<file path="config.mk">
export PLATFORM = asap7
export DESIGN_NAME = ahb_master_mux_flat
export DESIGN_NICKNAME = d
export VERILOG_FILES = /design/src/rtl/ahb_master_mux_if.sv /design/src/rtl/ahb_master_mux.sv /design/src/flat_wrapper.sv
export SDC_FILE = /design/constraint.sdc
export NUM_CORES = 1
export LEC_CHECK = 0
export ABC_AREA = 1
export BUFFER_PORTS_ARGS = -buffer_cell BUFx4_ASAP7_75t_R
export CORE_ASPECT_RATIO = 1.1
export CORE_UTILIZATION = 43
export CORNER = WC
export DETAILED_ROUTE_END_ITERATION = 12
export MAX_ROUTING_LAYER = M5
export PLACE_DENSITY = 0.89
export SLEW_MARGIN = 10
export SYNTH_ARGS = -nofsm -noshare
export SYNTH_HDL_FRONTEND = slang
export SYNTH_SLANG_ARGS = --single-unit
export TNS_END_PERCENT = 1
</file>
<file path="constraint.sdc">
# times in ps, capacitances in fF
create_clock -name clk -period 840 [get_ports clk]
set_input_delay 42 -clock clk [delete_from_list [all_inputs] [get_ports clk]]
set_output_delay 42 -clock clk [all_outputs]
set_load 2 [all_outputs]
</file>
<file path="src/rtl/ahb_master_mux_if.sv">
// Bus bundle for ahb_master_mux: per-master request side in, shared AHB side out.
interface ahb_master_mux_if #(
  parameter int AW = 32,
  parameter int DW = 32
);
  logic          grant_0, grant_1, grant_2, grant_3;
  logic          hready;
  logic [AW-1:0] haddr_0, haddr_1, haddr_2, haddr_3;
  logic [1:0]    htrans_0, htrans_1, htrans_2, htrans_3;
  logic          hwrite_0, hwrite_1, hwrite_2, hwrite_3;
  logic [2:0]    hsize_0, hsize_1, hsize_2, hsize_3;
  logic [DW-1:0] hwdata_0, hwdata_1, hwdata_2, hwdata_3;

  logic [AW-1:0] haddr;
  logic [1:0]    htrans;
  logic          hwrite;
  logic [2:0]    hsize;
  logic [DW-1:0] hwdata;
  logic [1:0]    hmaster;
  logic [1:0]    hmaster_data;
  logic          data_active;
  logic          grant_err;
  logic [7:0]    err_cnt;
  logic [15:0]   handover_cnt;

  // The mux itself: consumes grants and master buses, drives the shared bus.
  modport slave (
    input  grant_0, grant_1, grant_2, grant_3, hready,
    input  haddr_0, haddr_1, haddr_2, haddr_3,
    input  htrans_0, htrans_1, htrans_2, htrans_3,
    input  hwrite_0, hwrite_1, hwrite_2, hwrite_3,
    input  hsize_0, hsize_1, hsize_2, hsize_3,
    input  hwdata_0, hwdata_1, hwdata_2, hwdata_3,
    output haddr, htrans, hwrite, hsize, hwdata,
    output hmaster, hmaster_data, data_active, grant_err, err_cnt, handover_cnt
  );

  // The masters/arbiter side: drives requests, observes the shared bus.
  modport master (
    output grant_0, grant_1, grant_2, grant_3, hready,
    output haddr_0, haddr_1, haddr_2, haddr_3,
    output htrans_0, htrans_1, htrans_2, htrans_3,
    output hwrite_0, hwrite_1, hwrite_2, hwrite_3,
    output hsize_0, hsize_1, hsize_2, hsize_3,
    output hwdata_0, hwdata_1, hwdata_2, hwdata_3,
    input  haddr, htrans, hwrite, hsize, hwdata,
    input  hmaster, hmaster_data, data_active, grant_err, err_cnt, handover_cnt
  );
endinterface

</file>
<file path="src/rtl/ahb_master_mux.sv">
// AHB master mux: converts arbiter grants into address-phase and data-phase
// ownership, muxes the owners' buses, flags multi-hot grants and counts
// ownership handovers.
module ahb_master_mux #(
  parameter int          AW         = 32,
  parameter int          DW         = 32,
  parameter int unsigned DEF_MASTER = 0
) (
  input  logic              clk,
  input  logic              rst,
  ahb_master_mux_if.slave   bus
);

  localparam logic [1:0] DEF = DEF_MASTER[1:0];

  logic [3:0]    grant_vec;
  logic [1:0]    gsel;
  logic          err_now;
  logic [1:0]    hmaster_q;
  logic [1:0]    hmaster_data_q;
  logic          data_active_q;
  logic          grant_err_q;
  logic [7:0]    err_cnt_q;
  logic [15:0]   handover_cnt_q;
  logic [AW-1:0] haddr_mux;
  logic [1:0]    htrans_mux;
  logic          hwrite_mux;
  logic [2:0]    hsize_mux;
  logic [DW-1:0] hwdata_mux;

  // Grant paths may come from gated logic; anything not a clean 1 counts as 0.
  assign grant_vec[0] = (bus.grant_0 === 1'b1);
  assign grant_vec[1] = (bus.grant_1 === 1'b1);
  assign grant_vec[2] = (bus.grant_2 === 1'b1);
  assign grant_vec[3] = (bus.grant_3 === 1'b1);

  // Grant decode: lowest asserted index wins, no grant keeps the current owner.
  always_comb begin
    gsel    = hmaster_q;
    err_now = 1'b0;
    if (grant_vec != 4'b0000) begin
      err_now = ((grant_vec & (grant_vec - 4'd1)) != 4'b0000);
      if (grant_vec[0])      gsel = 2'd0;
      else if (grant_vec[1]) gsel = 2'd1;
      else if (grant_vec[2]) gsel = 2'd2;
      else                   gsel = 2'd3;
    end
  end

  // Address-phase mux, selected by the registered address-phase owner.
  always_comb begin
    haddr_mux  = bus.haddr_0;
    htrans_mux = bus.htrans_0;
    hwrite_mux = bus.hwrite_0;
    hsize_mux  = bus.hsize_0;
    case (hmaster_q)
      2'd1: begin
        haddr_mux  = bus.haddr_1;
        htrans_mux = bus.htrans_1;
        hwrite_mux = bus.hwrite_1;
        hsize_mux  = bus.hsize_1;
      end
      2'd2: begin
        haddr_mux  = bus.haddr_2;
        htrans_mux = bus.htrans_2;
        hwrite_mux = bus.hwrite_2;
        hsize_mux  = bus.hsize_2;
      end
      2'd3: begin
        haddr_mux  = bus.haddr_3;
        htrans_mux = bus.htrans_3;
        hwrite_mux = bus.hwrite_3;
        hsize_mux  = bus.hsize_3;
      end
      default: ;
    endcase
  end

  // Write-data mux follows the data-phase owner even when no transfer is active.
  always_comb begin
    case (hmaster_data_q)
      2'd1:    hwdata_mux = bus.hwdata_1;
      2'd2:    hwdata_mux = bus.hwdata_2;
      2'd3:    hwdata_mux = bus.hwdata_3;
      default: hwdata_mux = bus.hwdata_0;
    endcase
  end

  // Ownership pipeline and counters advance only on handover (hready) edges.
  always_ff @(posedge clk) begin
    if (rst) begin
      hmaster_q      <= DEF;
      hmaster_data_q <= DEF;
      data_active_q  <= 1'b0;
      grant_err_q    <= 1'b0;
      err_cnt_q      <= 8'd0;
      handover_cnt_q <= 16'd0;
    end else if (bus.hready) begin
      hmaster_data_q <= hmaster_q;
      data_active_q  <= htrans_mux[1];
      hmaster_q      <= gsel;
      grant_err_q    <= err_now;
      if (err_now && (err_cnt_q != 8'hFF))
        err_cnt_q <= err_cnt_q + 8'd1;
      if (gsel != hmaster_q)
        handover_cnt_q <= handover_cnt_q + 16'd1;
    end else begin
      grant_err_q <= 1'b0;
    end
  end

  assign bus.haddr        = haddr_mux;
  assign bus.htrans       = htrans_mux;
  assign bus.hwrite       = hwrite_mux;
  assign bus.hsize        = hsize_mux;
  assign bus.hwdata       = hwdata_mux;
  assign bus.hmaster      = hmaster_q;
  assign bus.hmaster_data = hmaster_data_q;
  assign bus.data_active  = data_active_q;
  assign bus.grant_err    = grant_err_q;
  assign bus.err_cnt      = err_cnt_q;
  assign bus.handover_cnt = handover_cnt_q;

endmodule

</file>
<file path="src/flat_wrapper.sv">
// flat-port wrapper written by rule: the top's interface ports become plain ports
module ahb_master_mux_flat 
#(
  parameter int          AW         = 32,
  parameter int          DW         = 32,
  parameter int unsigned DEF_MASTER = 0
)
  (clk, rst, bus_grant_0, bus_grant_1, bus_grant_2, bus_grant_3, bus_hready, bus_haddr_0, bus_haddr_1, bus_haddr_2, bus_haddr_3, bus_htrans_0, bus_htrans_1, bus_htrans_2, bus_htrans_3, bus_hwrite_0, bus_hwrite_1, bus_hwrite_2, bus_hwrite_3, bus_hsize_0, bus_hsize_1, bus_hsize_2, bus_hsize_3, bus_hwdata_0, bus_hwdata_1, bus_hwdata_2, bus_hwdata_3, bus_haddr, bus_htrans, bus_hwrite, bus_hsize, bus_hwdata, bus_hmaster, bus_hmaster_data, bus_data_active, bus_grant_err, bus_err_cnt, bus_handover_cnt);
  ahb_master_mux_if #(.AW(AW), .DW(DW)) bus_i ();
  input  logic clk;
  input  logic rst;
  input wire logic [$bits(bus_i.grant_0)-1:0] bus_grant_0;
  input wire logic [$bits(bus_i.grant_1)-1:0] bus_grant_1;
  input wire logic [$bits(bus_i.grant_2)-1:0] bus_grant_2;
  input wire logic [$bits(bus_i.grant_3)-1:0] bus_grant_3;
  input wire logic [$bits(bus_i.hready)-1:0] bus_hready;
  input wire logic [$bits(bus_i.haddr_0)-1:0] bus_haddr_0;
  input wire logic [$bits(bus_i.haddr_1)-1:0] bus_haddr_1;
  input wire logic [$bits(bus_i.haddr_2)-1:0] bus_haddr_2;
  input wire logic [$bits(bus_i.haddr_3)-1:0] bus_haddr_3;
  input wire logic [$bits(bus_i.htrans_0)-1:0] bus_htrans_0;
  input wire logic [$bits(bus_i.htrans_1)-1:0] bus_htrans_1;
  input wire logic [$bits(bus_i.htrans_2)-1:0] bus_htrans_2;
  input wire logic [$bits(bus_i.htrans_3)-1:0] bus_htrans_3;
  input wire logic [$bits(bus_i.hwrite_0)-1:0] bus_hwrite_0;
  input wire logic [$bits(bus_i.hwrite_1)-1:0] bus_hwrite_1;
  input wire logic [$bits(bus_i.hwrite_2)-1:0] bus_hwrite_2;
  input wire logic [$bits(bus_i.hwrite_3)-1:0] bus_hwrite_3;
  input wire logic [$bits(bus_i.hsize_0)-1:0] bus_hsize_0;
  input wire logic [$bits(bus_i.hsize_1)-1:0] bus_hsize_1;
  input wire logic [$bits(bus_i.hsize_2)-1:0] bus_hsize_2;
  input wire logic [$bits(bus_i.hsize_3)-1:0] bus_hsize_3;
  input wire logic [$bits(bus_i.hwdata_0)-1:0] bus_hwdata_0;
  input wire logic [$bits(bus_i.hwdata_1)-1:0] bus_hwdata_1;
  input wire logic [$bits(bus_i.hwdata_2)-1:0] bus_hwdata_2;
  input wire logic [$bits(bus_i.hwdata_3)-1:0] bus_hwdata_3;
  output wire logic [$bits(bus_i.haddr)-1:0] bus_haddr;
  output wire logic [$bits(bus_i.htrans)-1:0] bus_htrans;
  output wire logic [$bits(bus_i.hwrite)-1:0] bus_hwrite;
  output wire logic [$bits(bus_i.hsize)-1:0] bus_hsize;
  output wire logic [$bits(bus_i.hwdata)-1:0] bus_hwdata;
  output wire logic [$bits(bus_i.hmaster)-1:0] bus_hmaster;
  output wire logic [$bits(bus_i.hmaster_data)-1:0] bus_hmaster_data;
  output wire logic [$bits(bus_i.data_active)-1:0] bus_data_active;
  output wire logic [$bits(bus_i.grant_err)-1:0] bus_grant_err;
  output wire logic [$bits(bus_i.err_cnt)-1:0] bus_err_cnt;
  output wire logic [$bits(bus_i.handover_cnt)-1:0] bus_handover_cnt;
  assign bus_i.grant_0 = bus_grant_0;
  assign bus_i.grant_1 = bus_grant_1;
  assign bus_i.grant_2 = bus_grant_2;
  assign bus_i.grant_3 = bus_grant_3;
  assign bus_i.hready = bus_hready;
  assign bus_i.haddr_0 = bus_haddr_0;
  assign bus_i.haddr_1 = bus_haddr_1;
  assign bus_i.haddr_2 = bus_haddr_2;
  assign bus_i.haddr_3 = bus_haddr_3;
  assign bus_i.htrans_0 = bus_htrans_0;
  assign bus_i.htrans_1 = bus_htrans_1;
  assign bus_i.htrans_2 = bus_htrans_2;
  assign bus_i.htrans_3 = bus_htrans_3;
  assign bus_i.hwrite_0 = bus_hwrite_0;
  assign bus_i.hwrite_1 = bus_hwrite_1;
  assign bus_i.hwrite_2 = bus_hwrite_2;
  assign bus_i.hwrite_3 = bus_hwrite_3;
  assign bus_i.hsize_0 = bus_hsize_0;
  assign bus_i.hsize_1 = bus_hsize_1;
  assign bus_i.hsize_2 = bus_hsize_2;
  assign bus_i.hsize_3 = bus_hsize_3;
  assign bus_i.hwdata_0 = bus_hwdata_0;
  assign bus_i.hwdata_1 = bus_hwdata_1;
  assign bus_i.hwdata_2 = bus_hwdata_2;
  assign bus_i.hwdata_3 = bus_hwdata_3;
  assign bus_haddr = bus_i.haddr;
  assign bus_htrans = bus_i.htrans;
  assign bus_hwrite = bus_i.hwrite;
  assign bus_hsize = bus_i.hsize;
  assign bus_hwdata = bus_i.hwdata;
  assign bus_hmaster = bus_i.hmaster;
  assign bus_hmaster_data = bus_i.hmaster_data;
  assign bus_data_active = bus_i.data_active;
  assign bus_grant_err = bus_i.grant_err;
  assign bus_err_cnt = bus_i.err_cnt;
  assign bus_handover_cnt = bus_i.handover_cnt;
  ahb_master_mux #(.AW(AW), .DW(DW), .DEF_MASTER(DEF_MASTER)) u_core (.clk(clk), .rst(rst), .bus(bus_i));
endmodule
</file>
==> results of run 1 <==
## cells by family (layout without fill, tap and decap cells)
kind of cell / after synthesis / count (layout)
AOI/OAI and AO/OA: 203 / 203
and+or+nand+nor: 112 / 112
buffers and inverters: 83 / 450
DFF: 30 / 30
xor gates and xnor gates: 9 / 9
## power by group through the flow
stage / combinational (mW) / clock [mW] / sequential [mW]
floorplan: 0.0372 / 0 / 0.0363
detailed placement: 0.0870 / 0 / 0.0370
global route: 0.0907 / 0.0288 / 0.0358
global placement: 0.0864 / 0 / 0.0370
CTS: 0.0871 / 0.0279 / 0.0358
finish: 0.0877 / 0.0279 / 0.0357
## cell type report
cell class	count	area (um2)
tap	84	2.45
clock buffer	7	0.919
sequential	30	8.75
multi-input combinational	324	39.0
timing repair buffer	394	40.2
fill	602	25.7
inverter	49	2.33
## cells in the mapped netlist (2+ instances only)
master,n
NAND2x2,4
INVx4,2
OA21x2,9
XOR2x2,8
OAI21x1,28
NOR3x1,3
AOI21x1,24
BUFx2,31
OR3x1,2
BUFx3,2
NOR2x1,35
NAND2x1,33
AND3x1,8
NOR2x2,8
AO221x1,69
INVx1,41
NAND3x1,2
AO22x1,69
DFFHQNx1,30
AND2x2,14
INVx2,5
## worst max-delay path, stage by stage, from the launching register on
cell      delay [ps]
DFFHQNx1         137
NOR2x1            92
BUFx2             88
AO22x1            59
AO221x1           49
BUFx4             45
## how the worst max path moves through the flow
stage	from	end	slack (ps)
floorplan	u_core.bus.err_cnt[0]	u_core.bus.err_cnt[5]	467
global placement	u_core.bus.hmaster[1]	bus_haddr[7]	354
detailed placement	u_core.bus.hmaster[1]	bus_haddr[13]	338
CTS	u_core.bus.hmaster[1]	bus_haddr[13]	252
global route	u_core.bus.hmaster[1]	bus_haddr[15]	226
finish	u_core.bus.hmaster[1]	bus_haddr[15]	246
## state kept, by name (all words and copies together) (netlist names)
register,cells
u_core.bus.handover_cnt,16
u_core.bus.hmaster,2
u_core.bus.err_cnt,8
u_core.bus.grant_err,1
u_core.bus.hmaster_data,2
u_core.bus.data_active,1
## routing by layer
layer	vias up	part of all wire, %	track usage (%)
M7	-	0	-
M6	0	0	-
M5	0	11	9.50
M4	254	22	14.6
M3	741	38	28.7
M2	3191	28	33.8
M1	2392	-	-
## through the flow
step | setup WS, ps | hold WS (ps) | instance area, um2 | cells | utilization (%)
floorplan | 467 | 75.8 | 52.8 | 437 | -
global placement | 354 | 78.7 | 92.2 | 877 | 77.2
detailed placement | 338 | 79.4 | 92.2 | 877 | 77.2
CTS | 252 | 12.2 | 93.2 | 884 | 78.0
global route | 226 | 13.9 | 93.7 | 888 | 78.5
finish | 246 | 12.6 | 93.7 | 888 | 78.5
==> impl_metrics.toml, run 1 <==
[drt]
avgViaCountPerCell = 7.41
postRouteAntennaNets = 0
route.m4.wl_um = 565
dr.pass1.iters = 4
wirelength_m2_um = 730
vias = 6578
drt_iter0_drc = 240
wl_m3_um = 984
wl_per_cell_um = 2.89
wl_mm = 2.57
drc_errors = 0

[final_layout]
final_common_cell = "BUFx4"
final_nets = 1091
drive_gt1_share_pct = 56.6
final_cell_mix = "BUFx4, AO22x1, AO221x1"
num_antenna_cells = 0
area_growth_pct = 77.5

[hold_path]
worstHoldStart = "rst"
hold_class = "in -> reg"
whs_endpoint = "u_core.bus.handover_cnt[13]"
min_path_cells = 2

[clock_tree]
root_buffer = "BUFx4"
clk_latency_ps = 79
clkTransAtPathRegs_ps = 32
cts.path.max_buffers = 2
ctsHtreeMaxLevel = 2
cts_resized = 0
hold_buffers = 0
cts_setup_buffers = 0
cts_sinks = 30
numCtsBuffers = 5
cts_tree = "built"

[synthesis]
synth-xor-area-share_pct = 2.73
synth_area_leaders = "AO221x1, AO22x1, DFFHQNx1"
synth_compound_area_share_pct = 50.4
synth-seq-area-share_pct = 16.6
synthAdderAreaFrac_pct = 0
yosysTopAreaCell = "AO221x1"
syn-num-nets = 724
async_flop_share_pct = 0
syn_area_um2 = 52.8
syn_inst = 437
netlist.area_leader.share_pct = 19.1
synth_comb_area_leader = "compound AO/OA/AOI/OAI gates"
synthDistinctLibCells = 31
ys.warnings.count = 1
synth-main-ff-cell = "DFFHQNx1"
synth.avg_cell_area_um2 = 0.121
synthSimpleGateAreaFrac_pct = 20.7
ys_ff_latch = 30

[floorplan]
io_pins = 387
fp.dieH_um = 13.6
start_util_pct = 44.2
rows = 42
fp.dieW_um = 12.6
core_um2 = 119
fp.dieArea_um2 = 171

[timing]
clock_skew_ps = 5.48
max-slew-margin-rel_pct = 14.0
tightest_slew_ps = 275
finalCritPeriodShare_pct = 70.7
finalSetupTns_ps = 0
fmax_ghz = 1.68
drv_slew = 0
rsz0062_at_grt = "no"
fin_crit_ps = 594
hold_viol = 0
setup_violations = 0

[worst_setup_path]
end_kind = "primary output"
r2r_setup_slack_ps = 390
worstRegToRegCells = 6
worstSetupPathType = "reg -> out"
reg2reg_from = "u_core.bus.hmaster[1]"
start_kind = "flip-flop"
arrival_ps = 552
r2r_end = "u_core.bus.handover_cnt[0]"
required_ps = 798
cp_max_fo = 25

[grt]
grt_pass1_wl_mm = 3.69
grt_max_degree = 38
grt_overflow = 0
first_global_vias = 6310
track_usage_pct = 22.6

[job]
maxCapViolCount = 0

[power_and_ir_drop]
combPwrFrac_pct = 58.0
p_int_mw = 0.105
total_power_mw = 0.151
p_leak_nw = 1230
power.share.clock_pct = 18.4
peakVddDrop_v = 0.000989
p_sw_mw = 0.0453
powerDensity_nw_per_um2 = 1610
switching_share_pct = 29.9
pwr-share-seq_pct = 23.6

[run_status]
status = "finished, final reports clean"

[place]
hpwl_mm = 2.24
place_congestion = 0.772
port_buffers = 386
No activity file was read; power rests on OpenSTA's default activity.
==> inputs of run 2 (changes only) <==
--- a/config.mk
+++ b/config.mk
@@ -8,11 +8,11 @@
 export ABC_AREA = 1
 export BUFFER_PORTS_ARGS = -buffer_cell BUFx4_ASAP7_75t_R
 export CORE_ASPECT_RATIO = 1.1
-export CORE_UTILIZATION = 43
+export CORE_UTILIZATION = 40
 export CORNER = WC
 export DETAILED_ROUTE_END_ITERATION = 12
 export MAX_ROUTING_LAYER = M5
-export PLACE_DENSITY = 0.89
+export PLACE_DENSITY = 0.83
 export SLEW_MARGIN = 10
 export SYNTH_ARGS = -nofsm -noshare
 export SYNTH_HDL_FRONTEND = slang
==> constraint.sdc (replaced) <==
# times in ps, capacitances in fF
create_clock -name clk -period 600 [get_ports clk]
set_input_delay 30 -clock clk [delete_from_list [all_inputs] [get_ports clk]]
set_output_delay 30 -clock clk [all_outputs]
set_load 2 [all_outputs]
==> run 2 against run 1 <==
  * Hold slack worse by 11 ps
  * Non-clock buffer count is 1 lower
  * Clock skew fell by 0.51 ps
  * First-iteration DRC count fell by 32%
  * Clock power grew 28%
  * Global-route usage shrank 1.2 points
  * Wire length up 1.2%
  * Sequential share of layout area stayed put
  * Die area increased by 6.3%
  * Power rose by 38%
==> impl_metrics.toml, run 2 (synthesis results as in run 1) <==
[run_status]
status = "finished, final reports clean"

[clock_tree]
cts.path.max_buffers = 2
ctsHtreeMaxLevel = 2
cts_tree = "built"
cts_setup_buffers = 0
hold_buffers = 0
cts_sinks = 30
numCtsBuffers = 5
clkTransAtPathRegs_ps = 32
cts_resized = 0
root_buffer = "BUFx4"
clk_latency_ps = 78

[drt]
avgViaCountPerCell = 7.34
postRouteAntennaNets = 0
wl_m3_um = 978
dr.pass1.iters = 4
route.m4.wl_um = 534
drc_errors = 0
wl_per_cell_um = 2.91
vias = 6546
wirelength_m2_um = 796
wl_mm = 2.60
drt_iter0_drc = 164

[hold_path]
hold_class = "in -> reg"
whs_endpoint = "u_core.bus.handover_cnt[9]"
min_path_cells = 2
worstHoldStart = "rst"

[final_layout]
final_common_cell = "BUFx4"
final_nets = 1090
area_growth_pct = 77.5
final_cell_mix = "BUFx4, AO22x1, AO221x1"
largest_reg_flops = 16
num_antenna_cells = 0
drive_gt1_share_pct = 56.6
final_cells = 892

[timing]
worst_slack_ps = 37.7
max-slew-margin-rel_pct = 20.4
finalCritPeriodShare_pct = 93.7
hold_ws_ps = 1.45
fin_crit_ps = 562
clock_skew_ps = 4.96
rsz0062_at_grt = "no"
finalSetupTns_ps = 0
tightest_slew_ps = 255
hold_viol = 0
drv_slew = 0
setup_violations = 0
fmax_ghz = 1.78

[worst_setup_path]
slowest_stage = "DFFHQNx1"
cp_slowest_stage_delay_ps = 138
worstSetupPathType = "reg -> out"
end_kind = "primary output"
reg2reg_from = "u_core.bus.hmaster[1]"
required_ps = 570
worstRegToRegCells = 6
r2r_end = "u_core.bus.handover_cnt[0]"
r2r_setup_slack_ps = 146
cp_max_fo = 23
arrival_ps = 532
worstPathCellList = "NOR2x1 -> BUFx6f -> AO22x1 -> AO221x1 -> BUFx4"
start_kind = "flip-flop"

[grt]
grt_pass1_wl_mm = 3.68
grt_max_degree = 38
track_usage_pct = 21.4
grt_overflow = 0
first_global_vias = 6289

[place]
place_ws_ps = 136
place_congestion = 0.707
dp_cells = 882
port_buffers = 386
hpwl_mm = 2.28

[power_and_ir_drop]
p_sw_mw = 0.0641
power.share.clock_pct = 17.2
p_leak_nw = 1230
pwr-share-seq_pct = 24.0
peakVddDrop_v = 0.00122
switching_share_pct = 30.8
total_power_mw = 0.208
combPwrFrac_pct = 58.8
p_int_mw = 0.143
powerDensity_nw_per_um2 = 2220

[floorplan]
fp.dieW_um = 13.0
core_um2 = 130
fp.dieArea_um2 = 182
fp.dieH_um = 14.0
start_util_pct = 40.7
rows = 44
io_pins = 387

[job]
maxCapViolCount = 0
==> run 2: power groups by stage <==
stage	registers, mW	clock network, mW	logic, mW
after floorplan	0.0509	0	0.0519
after detailed placement	0.0518	0	0.122
final	0.0500	0.0358	0.123
after global placement	0.0517	0	0.121
after CTS	0.0500	0.0360	0.122
after global routing	0.0501	0.0374	0.127
==> run 2: worst max path at each step <==
stage          depth (start not counted)             startpoint                     to  slack [ps]
4_1_cts                                5  u_core.bus.hmaster[1]           bus_haddr[7]          44
3_3_place_gp                           5  u_core.bus.hmaster[1]          bus_haddr[12]         145
6_report                               5  u_core.bus.hmaster[1]           bus_haddr[5]          38
5_1_grt                                5  u_core.bus.hmaster[1]           bus_haddr[7]          23
3_5_place_dp                           5  u_core.bus.hmaster[1]          bus_haddr[22]         136
2_1_floorplan                          8  u_core.bus.err_cnt[0]  u_core.bus.err_cnt[5]         227
==> run 2: metal layers <==
layer / share of wire [%] / up-vias / global-route usage, %
M7: 0 / - / -
M6: 0 / 0 / -
M5: 11 / 0 / 9.12
M4: 21 / 230 / 12.3
M3: 38 / 722 / 27.0
M2: 31 / 3203 / 33.8
M1: - / 2391 / -
==> run 2: per-stage QoR <==
stage                     instance area, um2  util, %
after floorplan                         52.8        -
after global placement                  92.6     71.4
after detailed placement                92.6     71.4
after CTS                               93.4     72.1
after global routing                    93.7     72.3
final                                   93.7     72.3
==> run 2: critical path, delay by kind of cell, from the launching register on <==
family	cells	cell delay [ps]
buffers and inverters	2	109
and+or+nand+nor	1	105
AOI/OAI and AO/OA	2	96
DFF	1	138
==> run 2: final cells by class <==
type	count	area, um2
fill	706	35.9
clock buffer	8	0.860
multi-input combinational	324	39.0
sequential	30	8.75
inverter	49	2.33
timing repair buffer	393	40.2
tap	88	2.57
==> inputs of run 3 (changes only) <==
--- a/config.mk
+++ b/config.mk
@@ -5,15 +5,13 @@
 export SDC_FILE = /design/constraint.sdc
 export NUM_CORES = 1
 export LEC_CHECK = 0
-export ABC_AREA = 1
 export BUFFER_PORTS_ARGS = -buffer_cell BUFx4_ASAP7_75t_R
 export CORE_ASPECT_RATIO = 1.1
-export CORE_UTILIZATION = 40
+export CORE_UTILIZATION = 43
 export CORNER = WC
 export DETAILED_ROUTE_END_ITERATION = 12
 export MAX_ROUTING_LAYER = M5
 export PLACE_DENSITY = 0.83
-export SLEW_MARGIN = 10
 export SYNTH_ARGS = -nofsm -noshare
 export SYNTH_HDL_FRONTEND = slang
 export SYNTH_SLANG_ARGS = --single-unit
==> run 3 against run 2 <==
  * Sequential power about the same
  * Count of clock-buffer cells in the layout unchanged
  * Utilization decreased by 1.8 points
  * Clock power increased by 2%
  * Critical path depth increased by 1
  * Non-clock buffer count increased by 4
  * Via count increased by 12%
  * Sequential share of layout area decreased by 0.94 points
  * Die area increased by 13%
  * Flip-flop and latch count unchanged
  * Largest power group unchanged
==> impl_metrics.toml, run 3 <==
[synthesis]
synth_most_common_cell = "AO21x1"
synth-seq-area-share_pct = 13.3
synth_comb_area_leader = "compound AO/OA/AOI/OAI gates"
syn_area_um2 = 65.6
async_flop_share_pct = 0
synth_compound_area_share_pct = 38.9
ys_ff_latch = 30
synthSimpleGateAreaFrac_pct = 37.1
netlist.area_leader.share_pct = 19.6
ys.warnings.count = 1
syn-num-nets = 953
synthDistinctLibCells = 33
synthAdderAreaFrac_pct = 0.200
synth_area_leaders = "AO21x1, AND2x2, DFFHQNx1"
synth-main-ff-cell = "DFFHQNx1"
synth-xor-area-share_pct = 0.489
netlist_top_cells_count = "AO21x1, AND2x2, OR2x2"
yosysTopAreaCell = "AO21x1"
syn_inst = 666
synth.avg_cell_area_um2 = 0.0985

[timing]
finalSetupTns_ps = 0
fin_crit_ps = 545
hold_viol = 0
drv_slew = 0
setup_violations = 0
clock_skew_ps = 3.82
rsz0062_at_grt = "no"
max-slew-margin-rel_pct = 30.5
finalCritPeriodShare_pct = 90.8
fmax_ghz = 1.83
tightest_slew_ps = 222

[worst_setup_path]
worstRegToRegCells = 5
reg2reg_from = "u_core.bus.hmaster[1]"
r2r_end = "u_core.bus.handover_cnt[8]"
crit_path_start = "u_core.bus.hmaster[0]"
arrival_ps = 515
end_kind = "primary output"
required_ps = 570
setup.worst_path.end = "bus_haddr[14]"
r2r_setup_slack_ps = 122
worstSetupPathType = "reg -> out"
start_kind = "flip-flop"
cp_max_fo = 43

[drt]
route.m4.wl_um = 419
wl_per_cell_um = 2.22
drc_errors = 0
postRouteAntennaNets = 0
wl_m3_mm = 1.03
avgViaCountPerCell = 6.64
vias = 7306
drt_iter0_drc = 192
wl_mm = 2.44
wirelength_m2_um = 786
dr.pass1.iters = 4

[final_layout]
num_antenna_cells = 0
final_nets = 1293
final_cell_mix = "BUFx4, AO21x1, AND2x2"
largest_reg_flops = 16
fillers = 915
area_growth_pct = 59.8
utilization_pct = 70.5
drive_gt1_share_pct = 72.3
final_common_cell = "BUFx4"

[clock_tree]
cts.path.max_buffers = 2
cts_resized = 0
cts_sinks = 30
ctsHtreeMaxLevel = 2
numCtsBuffers = 5
root_buffer = "BUFx4"
cts_setup_buffers = 0
clk_latency_ps = 77
clkTransAtPathRegs_ps = 29
hold_buffers = 1
cts_tree = "built"

[grt]
grt_pass1_wl_mm = 3.68
first_global_vias = 6939
grt_max_degree = 66
grt_overflow = 0
track_usage_pct = 18.1

[place]
port_buffers = 386
place_congestion = 0.750
hpwl_mm = 2.04

[run_status]
status = "finished, final reports clean"

[floorplan]
io_pins = 387
fp.dieW_um = 13.8
core_um2 = 149
fp.dieArea_um2 = 206
rows = 47
fp.dieH_um = 15.0
start_util_pct = 44.1

[power_and_ir_drop]
p_leak_nw = 1490
powerDensity_nw_per_um2 = 2310
peakVddDrop_v = 0.000869

[hold_path]
hold_class = "in -> reg"

[job]
maxCapViolCount = 0
-- run 3: cell count changes in the layout (fill, tap and decap cells not counted), sizes merged, moves of 17 or more --
cell	delta
AO21	+146
NOR2	-37
AO221	-68
OA21	+63
AND2	+127
AOI21	-20
AO22	-69
NAND2	-26
OR2	+74
OAI21	-17
-- run 3: worst min path at each step --
| stage | slack [ps] | endpoint | cells after the start | startpoint |
|---|---|---|---|---|
| 2_1_floorplan | 43 | u_core.bus.handover_cnt[6] | 2 | rst |
| 3_3_place_gp | 81 | u_core.bus.handover_cnt[11] | 2 | rst |
| 3_5_place_dp | 81 | u_core.bus.handover_cnt[11] | 2 | rst |
| 4_1_cts | 18 | u_core.bus.handover_cnt[11] | 3 | rst |
| 5_1_grt | 21 | u_core.bus.handover_cnt[13] | 3 | rst |
| 6_report | 18 | u_core.bus.handover_cnt[11] | 3 | rst |
-- run 3: report_power, final --
part           leakage [nW]  switching (mW)  internal [mW]  total [mW]
combinational          1390          0.0514          0.103       0.155
sequential             79.7         0.00190         0.0481      0.0500
clock                  15.3          0.0156         0.0208      0.0364
-- run 3: cells by family after synthesis --
family	count (synthesis)
XOR/XNOR	2
AND/OR/NAND/NOR	270
adder cells (fa/ha/maj)	1
flip-flops	30
AO/OA/AOI/OAI	258
buffers and inverters	105
-- run 3: layout make-up --
| class | count | area [um2] | area share (%) |
|---|---|---|---|
| clock buffer | 8 | 0.904 | 0.862 |
| inverter | 41 | 1.88 | 1.79 |
| sequential | 30 | 8.81 | 8.40 |
| timing repair buffer | 397 | 40.2 | 38.4 |
| tap | 94 | 2.74 | 2.61 |
| multi-input combinational | 531 | 50.3 | 48.0 |
-- run 3: metrics by stage --
step           power [mW]  hold WS, ps  worst slack (ps)  instance area, um2  instances
4_1_cts             0.243         18.0              56.1                 105       1101
5_1_grt             0.249         21.1              36.5                 105       1101
3_3_place_gp        0.206         80.7               132                 104       1092
3_5_place_dp        0.207         81.4               130                 104       1092
6_report            0.242         18.4              55.0                 105       1101
2_1_floorplan       0.138         42.7               162                65.6        666
-- run 3: worst max-delay path, cell delays in order (launching register included) --
cell and delay, ps:
DFFHQNx3 134, INVx3 29, BUFx2 116, AO21x1 51, OR2x2 28, OA21x2 32
BUFx4 37
-- run 3: per-layer routing --
layer  global-route usage (%)  vias to the layer above  part of all wire, %
M1                          -                     2925                    -
M4                       10.2                      200                   17
M2                       26.4                     3549                   32
M3                       25.4                      632                   42
M5                       6.57                        0                  8.6
M7                          -                        -                    0
M6                          -                        0                    0
